**config.mk**
```make
export PLATFORM = asap7
export DESIGN_NAME = sf_snp_ctrl
export DESIGN_NICKNAME = d
export VERILOG_FILES = /design/src/rtl/hnf_pkg.sv /design/src/rtl/sf_pri_enc.sv /design/src/rtl/sf_snp_ctrl.sv
export SDC_FILE = /design/constraint.sdc
export NUM_CORES = 1
export LEC_CHECK = 0
export ABC_AREA = 1
export BUFFER_PORTS_ARGS = -buffer_cell BUFx2_ASAP7_75t_R
export CAP_MARGIN = 20
export CORE_UTILIZATION = 30
export CORNER = WC
export DETAILED_ROUTE_END_ITERATION = 7
export GPL_TIMING_DRIVEN = 0
export SKIP_LAST_GASP = 1
export SLEW_MARGIN = 20
export SYNTH_ARGS = -nofsm -noshare
export SYNTH_HDL_FRONTEND = slang
export SYNTH_SLANG_ARGS = --single-unit
```
**constraint.sdc**
```tcl
# times in ps, capacitances in fF
create_clock -name clock -period 860 [get_ports clock]
set_input_delay 172 -clock clock [delete_from_list [all_inputs] [get_ports clock]]
set_output_delay 172 -clock clock [all_outputs]
set_load 5 [all_outputs]
```
**src/rtl/hnf_pkg.sv**
```systemverilog
// Shared HN-F definitions: parameter defaults, CHI snoop-response Resp
// encodings, the snoop opcode and the snoop sequencer state type.
package hnf_pkg;

    localparam int DEF_NUM_RN   = 4;
    localparam int DEF_ADDR_W   = 48;
    localparam int DEF_TXNID_W  = 12;
    localparam int DEF_NODEID_W = 7;
    localparam int DEF_STATE_W  = 3;

    // Resp[1:0] is the line state left at the snooped RN-F; Resp[2] is PassDirty.
    localparam logic [1:0] RESP_I      = 2'b00;
    localparam logic [1:0] RESP_SC     = 2'b01;
    localparam logic [1:0] RESP_UC     = 2'b10;
    localparam int         RESP_PD_BIT = 2;

    typedef enum logic {
        SNP_SHARED = 1'b0,
        SNP_UNIQUE = 1'b1
    } snp_op_e;

    typedef enum logic [1:0] {
        ST_IDLE = 2'd0,
        ST_SEND = 2'd1,
        ST_WAIT = 2'd2,
        ST_DONE = 2'd3
    } snp_state_e;

endpackage

```
**src/rtl/sf_pri_enc.sv**
```systemverilog
// Lowest-set-bit priority encoder.
// Ports:
//   vec_i    - input vector
//   idx_o    - index of the lowest set bit (0 when vec_i is empty)
//   onehot_o - one-hot of the lowest set bit (0 when vec_i is empty)
module sf_pri_enc #(
    parameter int N     = 4,
    parameter int IDX_W = (N > 1) ? $clog2(N) : 1
) (
    input  logic [N-1:0]     vec_i,
    output logic [IDX_W-1:0] idx_o,
    output logic [N-1:0]     onehot_o
);

    // Scan from the top so the lowest set bit is the last one written.
    always_comb begin
        idx_o = '0;
        for (int i = N - 1; i >= 0; i--) begin
            if (vec_i[i]) idx_o = IDX_W'(i);
        end
    end

    // Two's-complement trick isolates the lowest set bit.
    assign onehot_o = vec_i & (~vec_i + N'(1));

endmodule

```
**src/rtl/sf_snp_ctrl.sv**
```systemverilog
// Snoop sequencer behind the HN-F snoop filter. Takes one request with its
// SF presence vector, snoops every present RN-F except the requester (one
// per cycle), collects the responses and returns a completion with the
// aggregated dirty status and the presence vector to write back.
// Ports:
//   clock, reset        - clock, synchronous active-high reset
//   req_*               - request from POCQ/SF lookup (valid/ready)
//   snp_*               - outgoing snoop flit (valid/ready)
//   snprsp_*            - snoop responses, always accepted
//   done_*              - completion and SF writeback vector (valid/ready)
//   err_unexp_rsp       - same-cycle pulse on an unexpected response
//
//   state | meaning
//   IDLE  | ready for a request
//   SEND  | issuing snoops, lowest pending RN-F first
//   WAIT  | all snoops issued, collecting outstanding responses
//   DONE  | completion presented until accepted
module sf_snp_ctrl
    import hnf_pkg::*;
#(
    parameter int NUM_RN   = DEF_NUM_RN,
    parameter int ADDR_W   = DEF_ADDR_W,
    parameter int TXNID_W  = DEF_TXNID_W,
    parameter int NODEID_W = DEF_NODEID_W,
    parameter int STATE_W  = DEF_STATE_W
) (
    input  logic                clock,
    input  logic                reset,
    input  logic                req_valid,
    output logic                req_ready,
    input  logic [TXNID_W-1:0]  req_txnid,
    input  logic [ADDR_W-1:0]   req_addr,
    input  logic [NODEID_W-1:0] req_srcid,
    input  logic                req_unique,
    input  logic [NUM_RN-1:0]   req_rnf_vec,
    output logic                snp_valid,
    input  logic                snp_ready,
    output logic [NODEID_W-1:0] snp_tgtid,
    output logic [TXNID_W-1:0]  snp_txnid,
    output logic [ADDR_W-1:0]   snp_addr,
    output logic                snp_inv,
    input  logic                snprsp_valid,
    input  logic [NODEID_W-1:0] snprsp_srcid,
    input  logic [STATE_W-1:0]  snprsp_resp,
    output logic                done_valid,
    input  logic                done_ready,
    output logic [TXNID_W-1:0]  done_txnid,
    output logic                done_dirty,
    output logic [NUM_RN-1:0]   done_rnf_vec,
    output logic                err_unexp_rsp
);

    localparam int CNT_W = $clog2(NUM_RN + 1);
    localparam int IDX_W = (NUM_RN > 1) ? $clog2(NUM_RN) : 1;

    snp_state_e          state_q, state_d;
    snp_op_e             op_q, op_d;
    logic [TXNID_W-1:0]  txnid_q, txnid_d;
    logic [ADDR_W-1:0]   addr_q, addr_d;
    logic [NUM_RN-1:0]   req_oh_q, req_oh_d;   // requester bit, 0 if not an RN-F
    logic [NUM_RN-1:0]   pend_q, pend_d;
    logic [NUM_RN-1:0]   issued_q, issued_d;
    logic [NUM_RN-1:0]   rsp_seen_q, rsp_seen_d;
    logic [NUM_RN-1:0]   keep_q, keep_d;
    logic                dirty_q, dirty_d;
    logic [CNT_W-1:0]    cnt_q, cnt_d;

    logic [IDX_W-1:0]    enc_idx;
    logic [NUM_RN-1:0]   enc_oh;
    logic [NUM_RN-1:0]   src_oh;
    logic [NUM_RN-1:0]   rsp_oh;
    logic                snp_fire;
    logic                rsp_ok;

    sf_pri_enc #(.N(NUM_RN), .IDX_W(IDX_W)) u_pri_enc (
        .vec_i    (pend_q),
        .idx_o    (enc_idx),
        .onehot_o (enc_oh)
    );

    // Node IDs at or above NUM_RN map to no presence bit at all.
    assign src_oh = (req_srcid < NODEID_W'(NUM_RN)) ? (NUM_RN'(1) << req_srcid) : '0;
    assign rsp_oh = (snprsp_srcid < NODEID_W'(NUM_RN)) ? (NUM_RN'(1) << snprsp_srcid) : '0;

    assign snp_fire = snp_valid && snp_ready;
    assign rsp_ok   = snprsp_valid && ((state_q == ST_SEND) || (state_q == ST_WAIT))
                      && ((rsp_oh & issued_q & ~rsp_seen_q) != '0);

    always_comb begin
        state_d    = state_q;
        op_d       = op_q;
        txnid_d    = txnid_q;
        addr_d     = addr_q;
        req_oh_d   = req_oh_q;
        pend_d     = pend_q;
        issued_d   = issued_q;
        rsp_seen_d = rsp_seen_q;
        keep_d     = keep_q;
        dirty_d    = dirty_q;
        req_ready  = 1'b0;
        snp_valid  = 1'b0;
        done_valid = 1'b0;
        err_unexp_rsp = snprsp_valid && !rsp_ok;

        // Issue and response in the same cycle cancel out.
        cnt_d = cnt_q + CNT_W'(snp_fire) - CNT_W'(rsp_ok);

        case (state_q)
            ST_IDLE: begin
                req_ready = 1'b1;
                if (req_valid) begin
                    txnid_d    = req_txnid;
                    addr_d     = req_addr;
                    op_d       = req_unique ? SNP_UNIQUE : SNP_SHARED;
                    req_oh_d   = src_oh;
                    pend_d     = req_rnf_vec & ~src_oh;
                    issued_d   = '0;
                    rsp_seen_d = '0;
                    keep_d     = '0;
                    dirty_d    = 1'b0;
                    cnt_d      = '0;
                    state_d    = ((req_rnf_vec & ~src_oh) != '0) ? ST_SEND : ST_DONE;
                end
            end
            ST_SEND: begin
                snp_valid = 1'b1;
                if (snp_ready) begin
                    pend_d   = pend_q & ~enc_oh;
                    issued_d = issued_q | enc_oh;
                    if ((pend_q & ~enc_oh) == '0) state_d = ST_WAIT;
                end
            end
            ST_WAIT: begin
                if (cnt_d == '0) state_d = ST_DONE;
            end
            ST_DONE: begin
                done_valid = 1'b1;
                if (done_ready) state_d = ST_IDLE;
            end
            default: state_d = ST_IDLE;
        endcase

        if (rsp_ok) begin
            rsp_seen_d = rsp_seen_q | rsp_oh;
            dirty_d    = dirty_q | snprsp_resp[RESP_PD_BIT];
            // A shared snoop leaves the line with RN-Fs that report a valid state.
            if ((snprsp_resp[1:0] != RESP_I) && (op_q == SNP_SHARED))
                keep_d = keep_q | rsp_oh;
        end
    end

    always_ff @(posedge clock) begin
        if (reset) begin
            state_q    <= ST_IDLE;
            op_q       <= SNP_SHARED;
            txnid_q    <= '0;
            addr_q     <= '0;
            req_oh_q   <= '0;
            pend_q     <= '0;
            issued_q   <= '0;
            rsp_seen_q <= '0;
            keep_q     <= '0;
            dirty_q    <= 1'b0;
            cnt_q      <= '0;
        end else begin
            state_q    <= state_d;
            op_q       <= op_d;
            txnid_q    <= txnid_d;
            addr_q     <= addr_d;
            req_oh_q   <= req_oh_d;
            pend_q     <= pend_d;
            issued_q   <= issued_d;
            rsp_seen_q <= rsp_seen_d;
            keep_q     <= keep_d;
            dirty_q    <= dirty_d;
            cnt_q      <= cnt_d;
        end
    end

    assign snp_tgtid    = NODEID_W'(enc_idx);
    assign snp_txnid    = txnid_q;
    assign snp_addr     = addr_q;
    assign snp_inv      = (op_q == SNP_UNIQUE);
    assign done_txnid   = txnid_q;
    assign done_dirty   = (state_q == ST_DONE) && dirty_q;
    assign done_rnf_vec = (state_q != ST_DONE) ? '0 :
                          (op_q == SNP_UNIQUE) ? req_oh_q : (keep_q | req_oh_q);

endmodule

```
==> results.py, run 1 <==
metrics = {
    "power": {
        "switchingPower_uw": 122,
        "power.density_nw_per_um2": 4510,
        "power.share.clock_pct": 21.2,
        "p_total_uw": 333,
        "max-vdd-ir-drop_uv": 1030,
        "power.internal_uw": 210,
        "leakagePower_nw": 929,
        "power_frac_seq_pct": 38.6,
        "switching_share_pct": 36.7,
        "pwr-share-comb_pct": 40.2,
    },
    "timing": {
        "fin_setup_tns_ps": 0,
        "hold_viol": 0,
        "finClkSkew_ps": 6.41,
        "fmax_mhz": 1540,
        "worstMarginPinSlew_ps": 112,
        "period_minus_slack_ps": 647,
        "period_share_pct": 75.3,
        "maxSlewHeadroom_pct": 64.9,
        "worst_slack_ps": 213,
        "finalSetupViolations": 0,
        "slew_viol_final": 0,
        "rsz0062_at_grt": "no",
    },
    "global_route": {
        "use_m2_pct": 14.8,
        "use_m3_pct": 11.7,
        "grtUsageTotal_pct": 6.59,
        "grt_max_degree": 16,
        "use_m4_pct": 2.90,
        "grt_pass1_wl_um": 2050,
        "grt_overflow": 0,
        "grt_busiest_layer": "M2",
        "grt_pass1_vias": 4207,
    },
    "synth": {
        "ys_ff_latch": 87,
        "ys.flop_type": "DFFHQNx1",
        "synth_top_area_cell": "DFFHQNx1",
        "netlist_area_um2": 55.9,
        "avgSynthCellArea_um2": 0.129,
        "synth.area.top_cells": "DFFHQNx1 45%, AO22x1 15%, INVx1 8.0%",
        "synth_cell_type_count": 30,
        "syn_inst": 434,
        "yosysWarnings": 1,
        "synth_top_area_share_pct": 45.4,
        "async_flop_share_pct": 0,
        "synth_comb_area_leader": "compound AO/OA/AOI/OAI gates",
        "synthSimpleGateAreaFrac_pct": 13.9,
        "synthAdderAreaFrac_pct": 0.365,
        "seq_area_frac_synth_pct": 45.4,
        "synth-compound-area-share_pct": 25.5,
        "synth_xor_area_share_pct": 0.574,
    },
    "route": {
        "antenna_left": 0,
        "dr_total_vias": 4243,
        "wire_per_inst_um": 1.85,
        "drcViolationCount": 0,
        "route.final.wire_length_um": 1340,
        "drt_iter0_drc": 73,
        "first_pass_iters": 2,
        "vias_per_cell": 5.85,
    },
    "worst_hold_path": {
        "whs_path_depth": 1,
        "min_from": "issued_q[0]",
        "hp-class": "register to register",
        "hold_path_end": "issued_q[0]",
    },
    "clocking": {
        "clock_latency_ps": 94,
        "cts_tree": "built",
        "clock-root-buffer": "BUFx4",
        "ctsResizeCount": 0,
        "htree_levels": 3,
        "cts.sinks": 87,
        "path_clk_slew_ps": 41,
        "postCtsSetupBuffers": 0,
        "clockBufferDepth": 2,
        "cts_inserted_buffers": 9,
        "cts_hold_buf": 0,
    },
    "final_layout": {
        "drive_gt1_share_pct": 44.3,
        "post-route-util_pct": 40.2,
        "num_antenna_cells": 0,
        "final_cells": 725,
        "layout.nets": 709,
        "area_growth_pct": 31.9,
        "nFillCells": 928,
    },
    "placed_design": {
        "place_congestion": 0.535,
        "dp_cells": 709,
        "hpwl_um": 1080,
        "dp_worst_setup_slack_ps": 119,
        "io_buffers": 171,
    },
    "setup_path": {
        "crit_path_frequent_cell": "BUFx2",
        "r2r-end": "state_q[0]",
        "r2r-start": "state_q[1]",
        "crit_type": "input pin to output pin",
        "cp.arrival_ps": 475,
        "worst-path-max-fanout": 5,
        "cp-start-kind": "input pin",
        "cp.required_ps": 688,
        "reg2regPathDepth": 15,
        "crit_slowest_cell": "AND2x2",
        "worst_setup_path_end_kind": "output pin",
        "cpPeakStageDelay_ps": 45,
        "cp_cell_sequence": "BUFx2 > NOR2x1 > NAND2x2 > NOR2x2 > NAND3x1 > INVx1 > OAI21x1 > AND2x2 > BUFx2",
        "regToRegSetupSlack_ps": 252,
    },
    "outcome": {
        "run_status": "finished clean",
    },
    "die": {
        "io_pins": 177,
        "coreArea_um2": 184,
        "die_area_um2": 245,
        "die_w_um": 15.7,
        "row_count": 50,
        "start_util_pct": 30.4,
        "dieHeight_um": 15.7,
    },
    "run": {
        "cap_violations": 0,
    },
}
## metal layers
layer  wire length, um  vias up
M7                   0        -
M6                   0        0
M3                 552      262
M5                 104        0
M4                 145      104
M1                   -     1746
M2                 537     2131
## synthesized netlist by cell type (2+ instances only)
master / instances
OA21x2: 9
AND2x4: 2
BUFx2: 42
AO32x1: 3
AOI21x1: 12
NOR3x1: 3
OR3x1: 5
INVx2: 2
DFFHQNx1: 87
INVx1: 102
NAND3x1: 4
NAND2x1: 8
NOR2x1: 18
AO22x1: 65
OR2x2: 2
NOR2x2: 4
AND3x1: 11
OA211x2: 7
OAI21x1: 5
XOR2x2: 2
AO21x1: 17
AND2x2: 16
## logic make-up after synthesis
family                   after synthesis
other                                  1
AND/OR/NAND/NOR                       76
flip-flops                            87
AO/OA/AOI/OAI                        119
buffers and inverters                148
XOR/XNOR                               2
adder cells (fa/ha/maj)                1
## per-stage QoR
step	area, um^2	hold WS, ps
2_1_floorplan	56.1	75.2
3_3_place_gp	71.5	79.6
3_5_place_dp	71.5	79.3
4_1_cts	73.8	79.2
5_1_grt	73.8	82.6
6_report	73.8	79.2
## registers in the layout, indices dropped and copies added, names as in the netlist
| name | cells |
|---|---|
| req_oh_q | 4 |
| done_txnid | 12 |
| dirty_q | 1 |
| rsp_seen_q | 4 |
| cnt_q | 3 |
| keep_q | 4 |
| snp_inv | 1 |
| pend_q | 4 |
| issued_q | 4 |
| snp_addr | 48 |
| state_q | 2 |
## worst max-delay path by stage
stage	from	end	slack (ps)	cells after the start
final	snprsp_srcid[4]	err_unexp_rsp	213	9
after detailed placement	snprsp_srcid[4]	state_q[0]	119	17
after CTS	snprsp_srcid[4]	err_unexp_rsp	210	9
after global placement	snprsp_srcid[4]	state_q[0]	126	17
after floorplan	snprsp_srcid[4]	state_q[0]	187	16
after global routing	snprsp_srcid[4]	err_unexp_rsp	197	9
## cell usage in the layout, fill, tap and decap left out, drive strengths merged
cell and count:
XOR2 2, OA21 9, OAI21 5, BUF 227, OR5 1, AO32 3
DFFHQN 87, NOR2 22, INV 108, OR2 2, TIELO 5, OR3 5
NOR3 3, AND3 11, FA 1, AO22 65, OA211 7, AND2 18
NAND2 9, AO21 17, AOI221 1, AOI21 12, NAND3 5
## power by group through the flow
stage               clock, mW  sequential [mW]  combinational, mW
floorplan                   0            0.132             0.0993
global placement            0            0.133              0.134
detailed placement          0            0.133              0.134
CTS                    0.0718            0.128              0.135
global route           0.0746            0.129              0.140
finish                 0.0705            0.128              0.134
## cell type report
class	count	area, um^2	share of cell area (%)
clock inverter	4	0.365	0.494
tap	100	2.92	3.95
buffer	44	3.32	4.51
clock buffer	12	1.91	2.59
sequential	87	25.4	34.4
timing repair buffer	171	12.5	16.9
inverter	104	4.58	6.21
multi-input combinational	198	22.6	30.7
tie	5	0.219	0.297
## critical path, delay by kind of cell
family	cells	cell delay, ps
compound gates	1	45
buf+inv	3	84
simple gates	5	171
Note: power is estimated with default switching activity, not from simulation.
==> run 2, diff against run 1 <==
- ABC_AREA: 1 -> 0
- clock period: 860 -> 537 ps (I/O delays scaled with it)
==> run 2 against run 1 <==
The flow now finishes with violations (setup timing). Critical path depth is 4 higher. Sequential power is 78% higher. Combinational power grew to 2.7 times the previous value.
==> results.py, run 2 <==
metrics = {
    "outcome": {
        "run_status": "finished, violations left",
        "violations": "setup timing",
    },
    "final_layout": {
        "area_growth_pct": 31.0,
        "num_antenna_cells": 0,
        "final_common_cell": "BUFx2",
        "drive_gt1_share_pct": 65.9,
        "layout.nets": 808,
        "layout_common_cells": "283 x BUFx2, 87 x DFFHQNx1, 74 x INVx1",
        "largest_reg_flops": 48,
        "final_cells": 830,
    },
    "route": {
        "antenna_left": 0,
        "dr_total_vias": 4867,
        "first_pass_iters": 4,
        "vias_per_cell": 5.86,
        "drt_iter0_drc": 64,
        "route.final.wire_length_um": 1500,
        "drcViolationCount": 0,
        "wire_per_inst_um": 1.81,
    },
    "timing": {
        "worstMarginPinSlew_ps": 92.4,
        "worst_slack_ps": -41.8,
        "finalSetupViolations": 2,
        "finClkSkew_ps": 7.58,
        "holdWs_ps": 33.1,
        "fmax_mhz": 1730,
        "period_minus_slack_ps": 579,
        "period_share_pct": 108,
        "slew_viol_final": 0,
        "rsz0062_at_grt": "yes",
        "hold_viol": 0,
        "maxSlewHeadroom_pct": 71.1,
    },
    "power": {
        "power.density_nw_per_um2": 8550,
        "power_frac_seq_pct": 32.4,
        "p_total_uw": 704,
        "switchingPower_uw": 252,
        "pwr-share-comb_pct": 51.3,
        "power.internal_uw": 450,
        "power.share.clock_pct": 16.3,
        "max-vdd-ir-drop_uv": 1870,
        "switching_share_pct": 35.9,
        "leakagePower_nw": 1120,
    },
    "clocking": {
        "path_clk_slew_ps": 41,
        "cts_tree": "built",
        "cts.sinks": 87,
        "clock-root-buffer": "BUFx4",
        "cts_inserted_buffers": 9,
        "htree_levels": 3,
        "cts_hold_buf": 0,
        "clock_latency_ps": 95,
        "clockBufferDepth": 2,
    },
    "synth": {
        "syn_inst": 520,
        "async_flop_share_pct": 0,
        "synth.area.top_cells": "DFFHQNx1 40%, OA211x2 12%, BUFx2 12%",
        "yosysMostFrequentCell": "BUFx2",
        "ys.flop_type": "DFFHQNx1",
        "synth_cell_type_count": 37,
        "ys_ff_latch": 87,
        "synth_top_area_cell": "DFFHQNx1",
        "yosysWarnings": 1,
        "avgSynthCellArea_um2": 0.121,
        "netlist_area_um2": 62.8,
        "netlist_top_cells_count": "101 x BUFx2, 87 x DFFHQNx1, 75 x INVx1, 69 x OR2x2, 65 x OA211x2",
        "synth_top_area_share_pct": 40.4,
        "seq_area_frac_synth_pct": 40.4,
    },
    "global_route": {
        "grt_overflow": 0,
        "grt_pass1_vias": 4620,
        "grtUsageTotal_pct": 6.72,
        "grt_max_degree": 15,
        "grt_pass1_wl_um": 2260,
    },
    "setup_path": {
        "cp.arrival_ps": 655,
        "path_buf_inv": 2,
        "cp.required_ps": 614,
        "crit_family": "simple AND/OR/NAND/NOR gates",
        "worst_setup_path_end_kind": "register",
        "crit_type": "register to register",
        "cpPeakStageDelay_ps": 87,
        "cp_cell_sequence": "INVx1 > AND4x1 > OR4x2 > NAND2x2 > BUFx6f > NAND2x1 > AOI21x1 > FAx1 > XOR2x2 > XNOR2x2 > AND5x1 > AO211x2 > AO21x2",
        "cp-start-kind": "register",
        "worst-path-max-fanout": 3,
        "crit_slowest_cell": "DFFHQNx1",
    },
    "die": {
        "io_pins": 177,
        "dieHeight_um": 16.5,
        "die_area_um2": 271,
        "coreArea_um2": 206,
        "row_count": 53,
        "die_w_um": 16.5,
        "start_util_pct": 30.5,
    },
    "placed_design": {
        "place_congestion": 0.527,
        "hpwl_um": 1150,
        "io_buffers": 168,
        "dp_cells": 798,
    },
    "worst_hold_path": {
        "hp-class": "input pin to register",
    },
    "run": {
        "cap_violations": 0,
    },
}
-- run 2: cell count changes after synthesis, moves of 4 or more --
cell	before	now
AND2x2	16	5
AND3x1	11	7
AND3x2	0	4
AND4x1	0	4
AO21x1	17	3
AO22x1	65	0
BUFx2	42	101
BUFx3	0	4
INVx1	102	75
NAND3x1	4	0
OA211x2	7	65
OAI22x1	0	6
OR2x2	2	69
OR4x1	0	6
-- run 2: cell type report --
type                            instances  area [um^2]
Clock inverter                          2        0.175
Sequential cell                        87         25.4
Tap cell                              106         3.09
Tie cell                                5        0.219
Fill cell                            1091          124
Inverter                               77         3.47
Multi-Input combinational cell        247         26.0
Timing Repair Buffer                  186         13.7
Clock buffer                           14         2.10
Buffer                                106         8.15
-- run 2: routing by layer --
metal / track usage [%] / part of all wire, % / vias to the layer above / wire length, um
M5: 3.74 / 8.4 / 0 / 126
M3: 12.0 / 42 / 272 / 632
M6: 0 / 0 / 0 / 0
M1: - / - / 2002 / -
M4: 2.53 / 9.5 / 119 / 143
M2: 15.0 / 40 / 2474 / 599
M7: 0 / 0 / - / 0
-- run 2: power by group through the flow --
stage,clock (mW),sequential [mW],combinational (mW)
finish,0.115,0.228,0.361
global route,0.122,0.230,0.378
CTS,0.117,0.228,0.367
detailed placement,0,0.235,0.361
global placement,0,0.235,0.360
floorplan,0,0.234,0.285
-- run 2: worst register-to-register path, stage by stage, from the launching register on --
cell and delay, ps:
DFFHQNx1 87, INVx1 17, AND4x1 25, OR4x2 79, NAND2x2 26, BUFx6f 27
NAND2x1 14, AOI21x1 26, FAx1 38, XOR2x2 50, XNOR2x2 50, AND5x1 58
AO211x2 36, AO21x2 29
-- run 2: kinds of logic (layout without fill, tap and decap cells) --
group	after synthesis	count (layout)	share of synthesized area (%)
and+or+nand+nor	138	138	20.0
buffers and inverters	185	385	18.6
other	1	5	0.0696
AOI/OAI and AO/OA	103	103	19.3
DFF	87	87	40.4
adders and majority gates	1	1	0.325
xor gates and xnor gates	5	5	1.30
-- run 2: timing repair --
item	4_1_cts	5_1_grt
gates cloned	0	0
setup buffers	14	5
resized for setup	9	1
pin swaps	9	9
endpoints found under the setup margin	4	9
-- run 2: metrics by stage --
step / utilization [%] / worst slack [ps] / TNS (ps) / instance area (um^2)
after floorplan: - / -130 / -159 / 63.3
after global placement: 38.1 / -157 / -261 / 78.6
after detailed placement: 38.1 / -158 / -265 / 78.6
after CTS: 39.9 / -41.6 / -50.7 / 82.2
after global routing: 39.9 / -58.5 / -91.5 / 82.3
final: 39.9 / -41.8 / -52.5 / 82.3
-- run 2: worst paths after layout --
check | start | to | slack, ps | cells after the start
min | req_srcid[1] | req_oh_q[0] | 33 | 2
min reg2reg | req_oh_q[3] | req_oh_q[3] | 77 | 1
max | issued_q[1] | state_q[0] | -42 | 13
max reg2reg | issued_q[1] | state_q[0] | -42 | 13
==> run 3, diff against run 2 <==
- BUFFER_PORTS_ARGS: -buffer_cell BUFx2_ASAP7_75t_R -> -buffer_cell BUFx3_ASAP7_75t_R
- CTS_BUF_LIST: default -> BUFx4_ASAP7_75t_R BUFx8_ASAP7_75t_R BUFx16f_ASAP7_75t_R
- clock period: 537 -> 610 ps (I/O delays scaled with it)
==> run 3 against run 2 <==
The run now ends clean. Register-to-register slack better by 56 ps. Flip-flop and latch count is the same. First-iteration DRC count grew 17%. Fmax shrank 2.9%. Critical path type unchanged.
==> results.py, run 3 (synthesized netlist as in run 2, its figures left out) <==
metrics = {
    "final_layout": {
        "area_growth_pct": 33.4,
        "drive_gt1_share_pct": 65.8,
        "post-route-util_pct": 40.6,
        "num_antenna_cells": 0,
        "final_cells": 825,
        "final_common_cell": "BUFx3",
        "nFillCells": 1020,
        "layout.nets": 803,
        "largest_reg_flops": 48,
        "layout_common_cells": "173 x BUFx3, 111 x BUFx2, 87 x DFFHQNx1",
    },
    "worst_hold_path": {
        "hold_path_end": "req_oh_q[0]",
        "hp-class": "input pin to register",
        "whs_path_depth": 2,
        "min_from": "req_srcid[1]",
    },
    "setup_path": {
        "crit_path_frequent_cell": "NAND2x2",
        "regToRegSetupSlack_ps": 14,
        "crit_family": "simple AND/OR/NAND/NOR gates",
        "r2r-end": "state_q[0]",
        "crit_slowest_cell": "OR4x2",
        "cp_cell_sequence": "INVx1 > AND4x1 > OR4x2 > NAND2x2 > BUFx6f > NAND2x2 > AOI21x1 > FAx1 > XOR2x2 > XNOR2x2 > AND5x1 > AO211x2 > AO21x2",
        "crit_type": "register to register",
        "worst_setup_path_end_kind": "register",
        "cpPeakStageDelay_ps": 89,
        "r2r-start": "issued_q[3]",
        "cp.arrival_ps": 672,
        "cp-start-kind": "register",
        "reg2regPathDepth": 13,
        "cp-startpoint": "issued_q[3]",
        "path_buf_inv": 2,
        "cp.required_ps": 686,
        "worst-path-max-fanout": 6,
    },
    "die": {
        "coreArea_um2": 206,
        "die_area_um2": 271,
        "die_w_um": 16.5,
        "io_pins": 177,
        "start_util_pct": 30.5,
        "dieHeight_um": 16.5,
        "row_count": 53,
    },
    "clocking": {
        "cts_inserted_buffers": 9,
        "htree_levels": 3,
        "cts_hold_buf": 0,
        "clock_latency_ps": 94,
        "path_clk_slew_ps": 39,
        "clockBufferDepth": 2,
        "cts_tree": "built",
        "cts.sinks": 87,
        "clock-root-buffer": "BUFx4",
    },
    "route": {
        "m2_length_um": 605,
        "route.final.wire_length_um": 1530,
        "drcViolationCount": 0,
        "drt_iter0_drc": 75,
        "vias_per_cell": 5.97,
        "antenna_left": 0,
        "wl_m4_um": 138,
        "first_pass_iters": 4,
        "wire_per_inst_um": 1.85,
        "wl_m3_um": 683,
        "dr_total_vias": 4926,
    },
    "timing": {
        "finClkSkew_ps": 6.24,
        "holdWs_ps": 41.1,
        "period_share_pct": 97.7,
        "fmax_mhz": 1680,
        "finalSetupViolations": 0,
        "period_minus_slack_ps": 596,
        "rsz0062_at_grt": "yes",
        "fin_setup_tns_ps": 0,
        "worstMarginPinSlew_ps": 93.0,
        "hold_viol": 0,
        "slew_viol_final": 0,
        "maxSlewHeadroom_pct": 70.9,
    },
    "global_route": {
        "grtUsageTotal_pct": 6.86,
        "grt_overflow": 0,
        "grt_pass1_vias": 4845,
        "grt_max_degree": 14,
        "grt_pass1_wl_um": 2360,
    },
    "placed_design": {
        "dp_cells": 798,
        "place_congestion": 0.537,
        "hpwl_um": 1200,
        "io_buffers": 168,
    },
    "power": {
        "power.density_nw_per_um2": 7430,
        "max-vdd-ir-drop_uv": 1860,
        "leakagePower_nw": 1200,
    },
    "outcome": {
        "run_status": "finished clean",
    },
    "run": {
        "cap_violations": 0,
    },
}
[run 3: power by group]
| part | switching [mW] | internal, mW |
|---|---|---|
| registers | 0.0114 | 0.189 |
| clock network | 0.0443 | 0.0414 |
| logic | 0.167 | 0.169 |
| total | 0.223 | 0.399 |
[run 3: timing repair]
item | CTS | global route
setup endpoints to repair | 1 | 2
resized for setup | 2 | 3
pin swaps | 3 | 7
setup buffers | 10 | 3
[run 3: routing by layer]
layer / up-vias / part of all wire [%] / GRT usage, %
M1: 1993 / - / -
M2: 2528 / 40 / 14.9
M3: 296 / 45 / 13.1
M4: 109 / 9.0 / 2.74
M5: 0 / 6.6 / 2.91
M6: 0 / 0 / 0
M7: - / 0 / 0
[run 3: layout make-up]
| cell class | instances | area (um^2) | area share [%] |
|---|---|---|---|
| Multi-Input combinational cell | 247 | 25.9 | 30.9 |
| Sequential cell | 87 | 25.4 | 30.3 |
| Timing Repair Buffer | 181 | 15.7 | 18.8 |
| Buffer | 106 | 8.15 | 9.72 |
| Inverter | 77 | 3.47 | 4.14 |
| Tap cell | 106 | 3.09 | 3.69 |
| Clock buffer | 14 | 1.72 | 2.05 |
| Tie cell | 5 | 0.219 | 0.261 |
| Clock inverter | 2 | 0.131 | 0.157 |
[run 3: how the worst max path moves through the flow]
stage / to / slack, ps / cells past startpoint
floorplan: state_q[0] / -71 / 14
global placement: state_q[0] / -113 / 12
detailed placement: state_q[0] / -114 / 12
CTS: state_q[0] / 2 / 13
global route: state_q[0] / -2 / 13
finish: state_q[0] / 14 / 13
[run 3: worst register-to-register path, delay by kind of cell, from the launching register on]
family / cells / stage delay, ps
buf+inv: 2 / 47
flops: 1 / 86
fa+ha+maj: 1 / 37
compound gates: 3 / 92
xor+xnor: 2 / 99
simple gates: 5 / 215
[run 3: metrics by stage]
step           worst slack [ps]  total power, mW  cell area, um^2
2_1_floorplan             -71.5            0.457             63.2
3_3_place_gp               -113            0.540             81.0
3_5_place_dp               -114            0.543             81.0
4_1_cts                    2.20            0.628             83.8
5_1_grt                   -2.17            0.645             83.8
6_report                   13.8            0.623             83.8
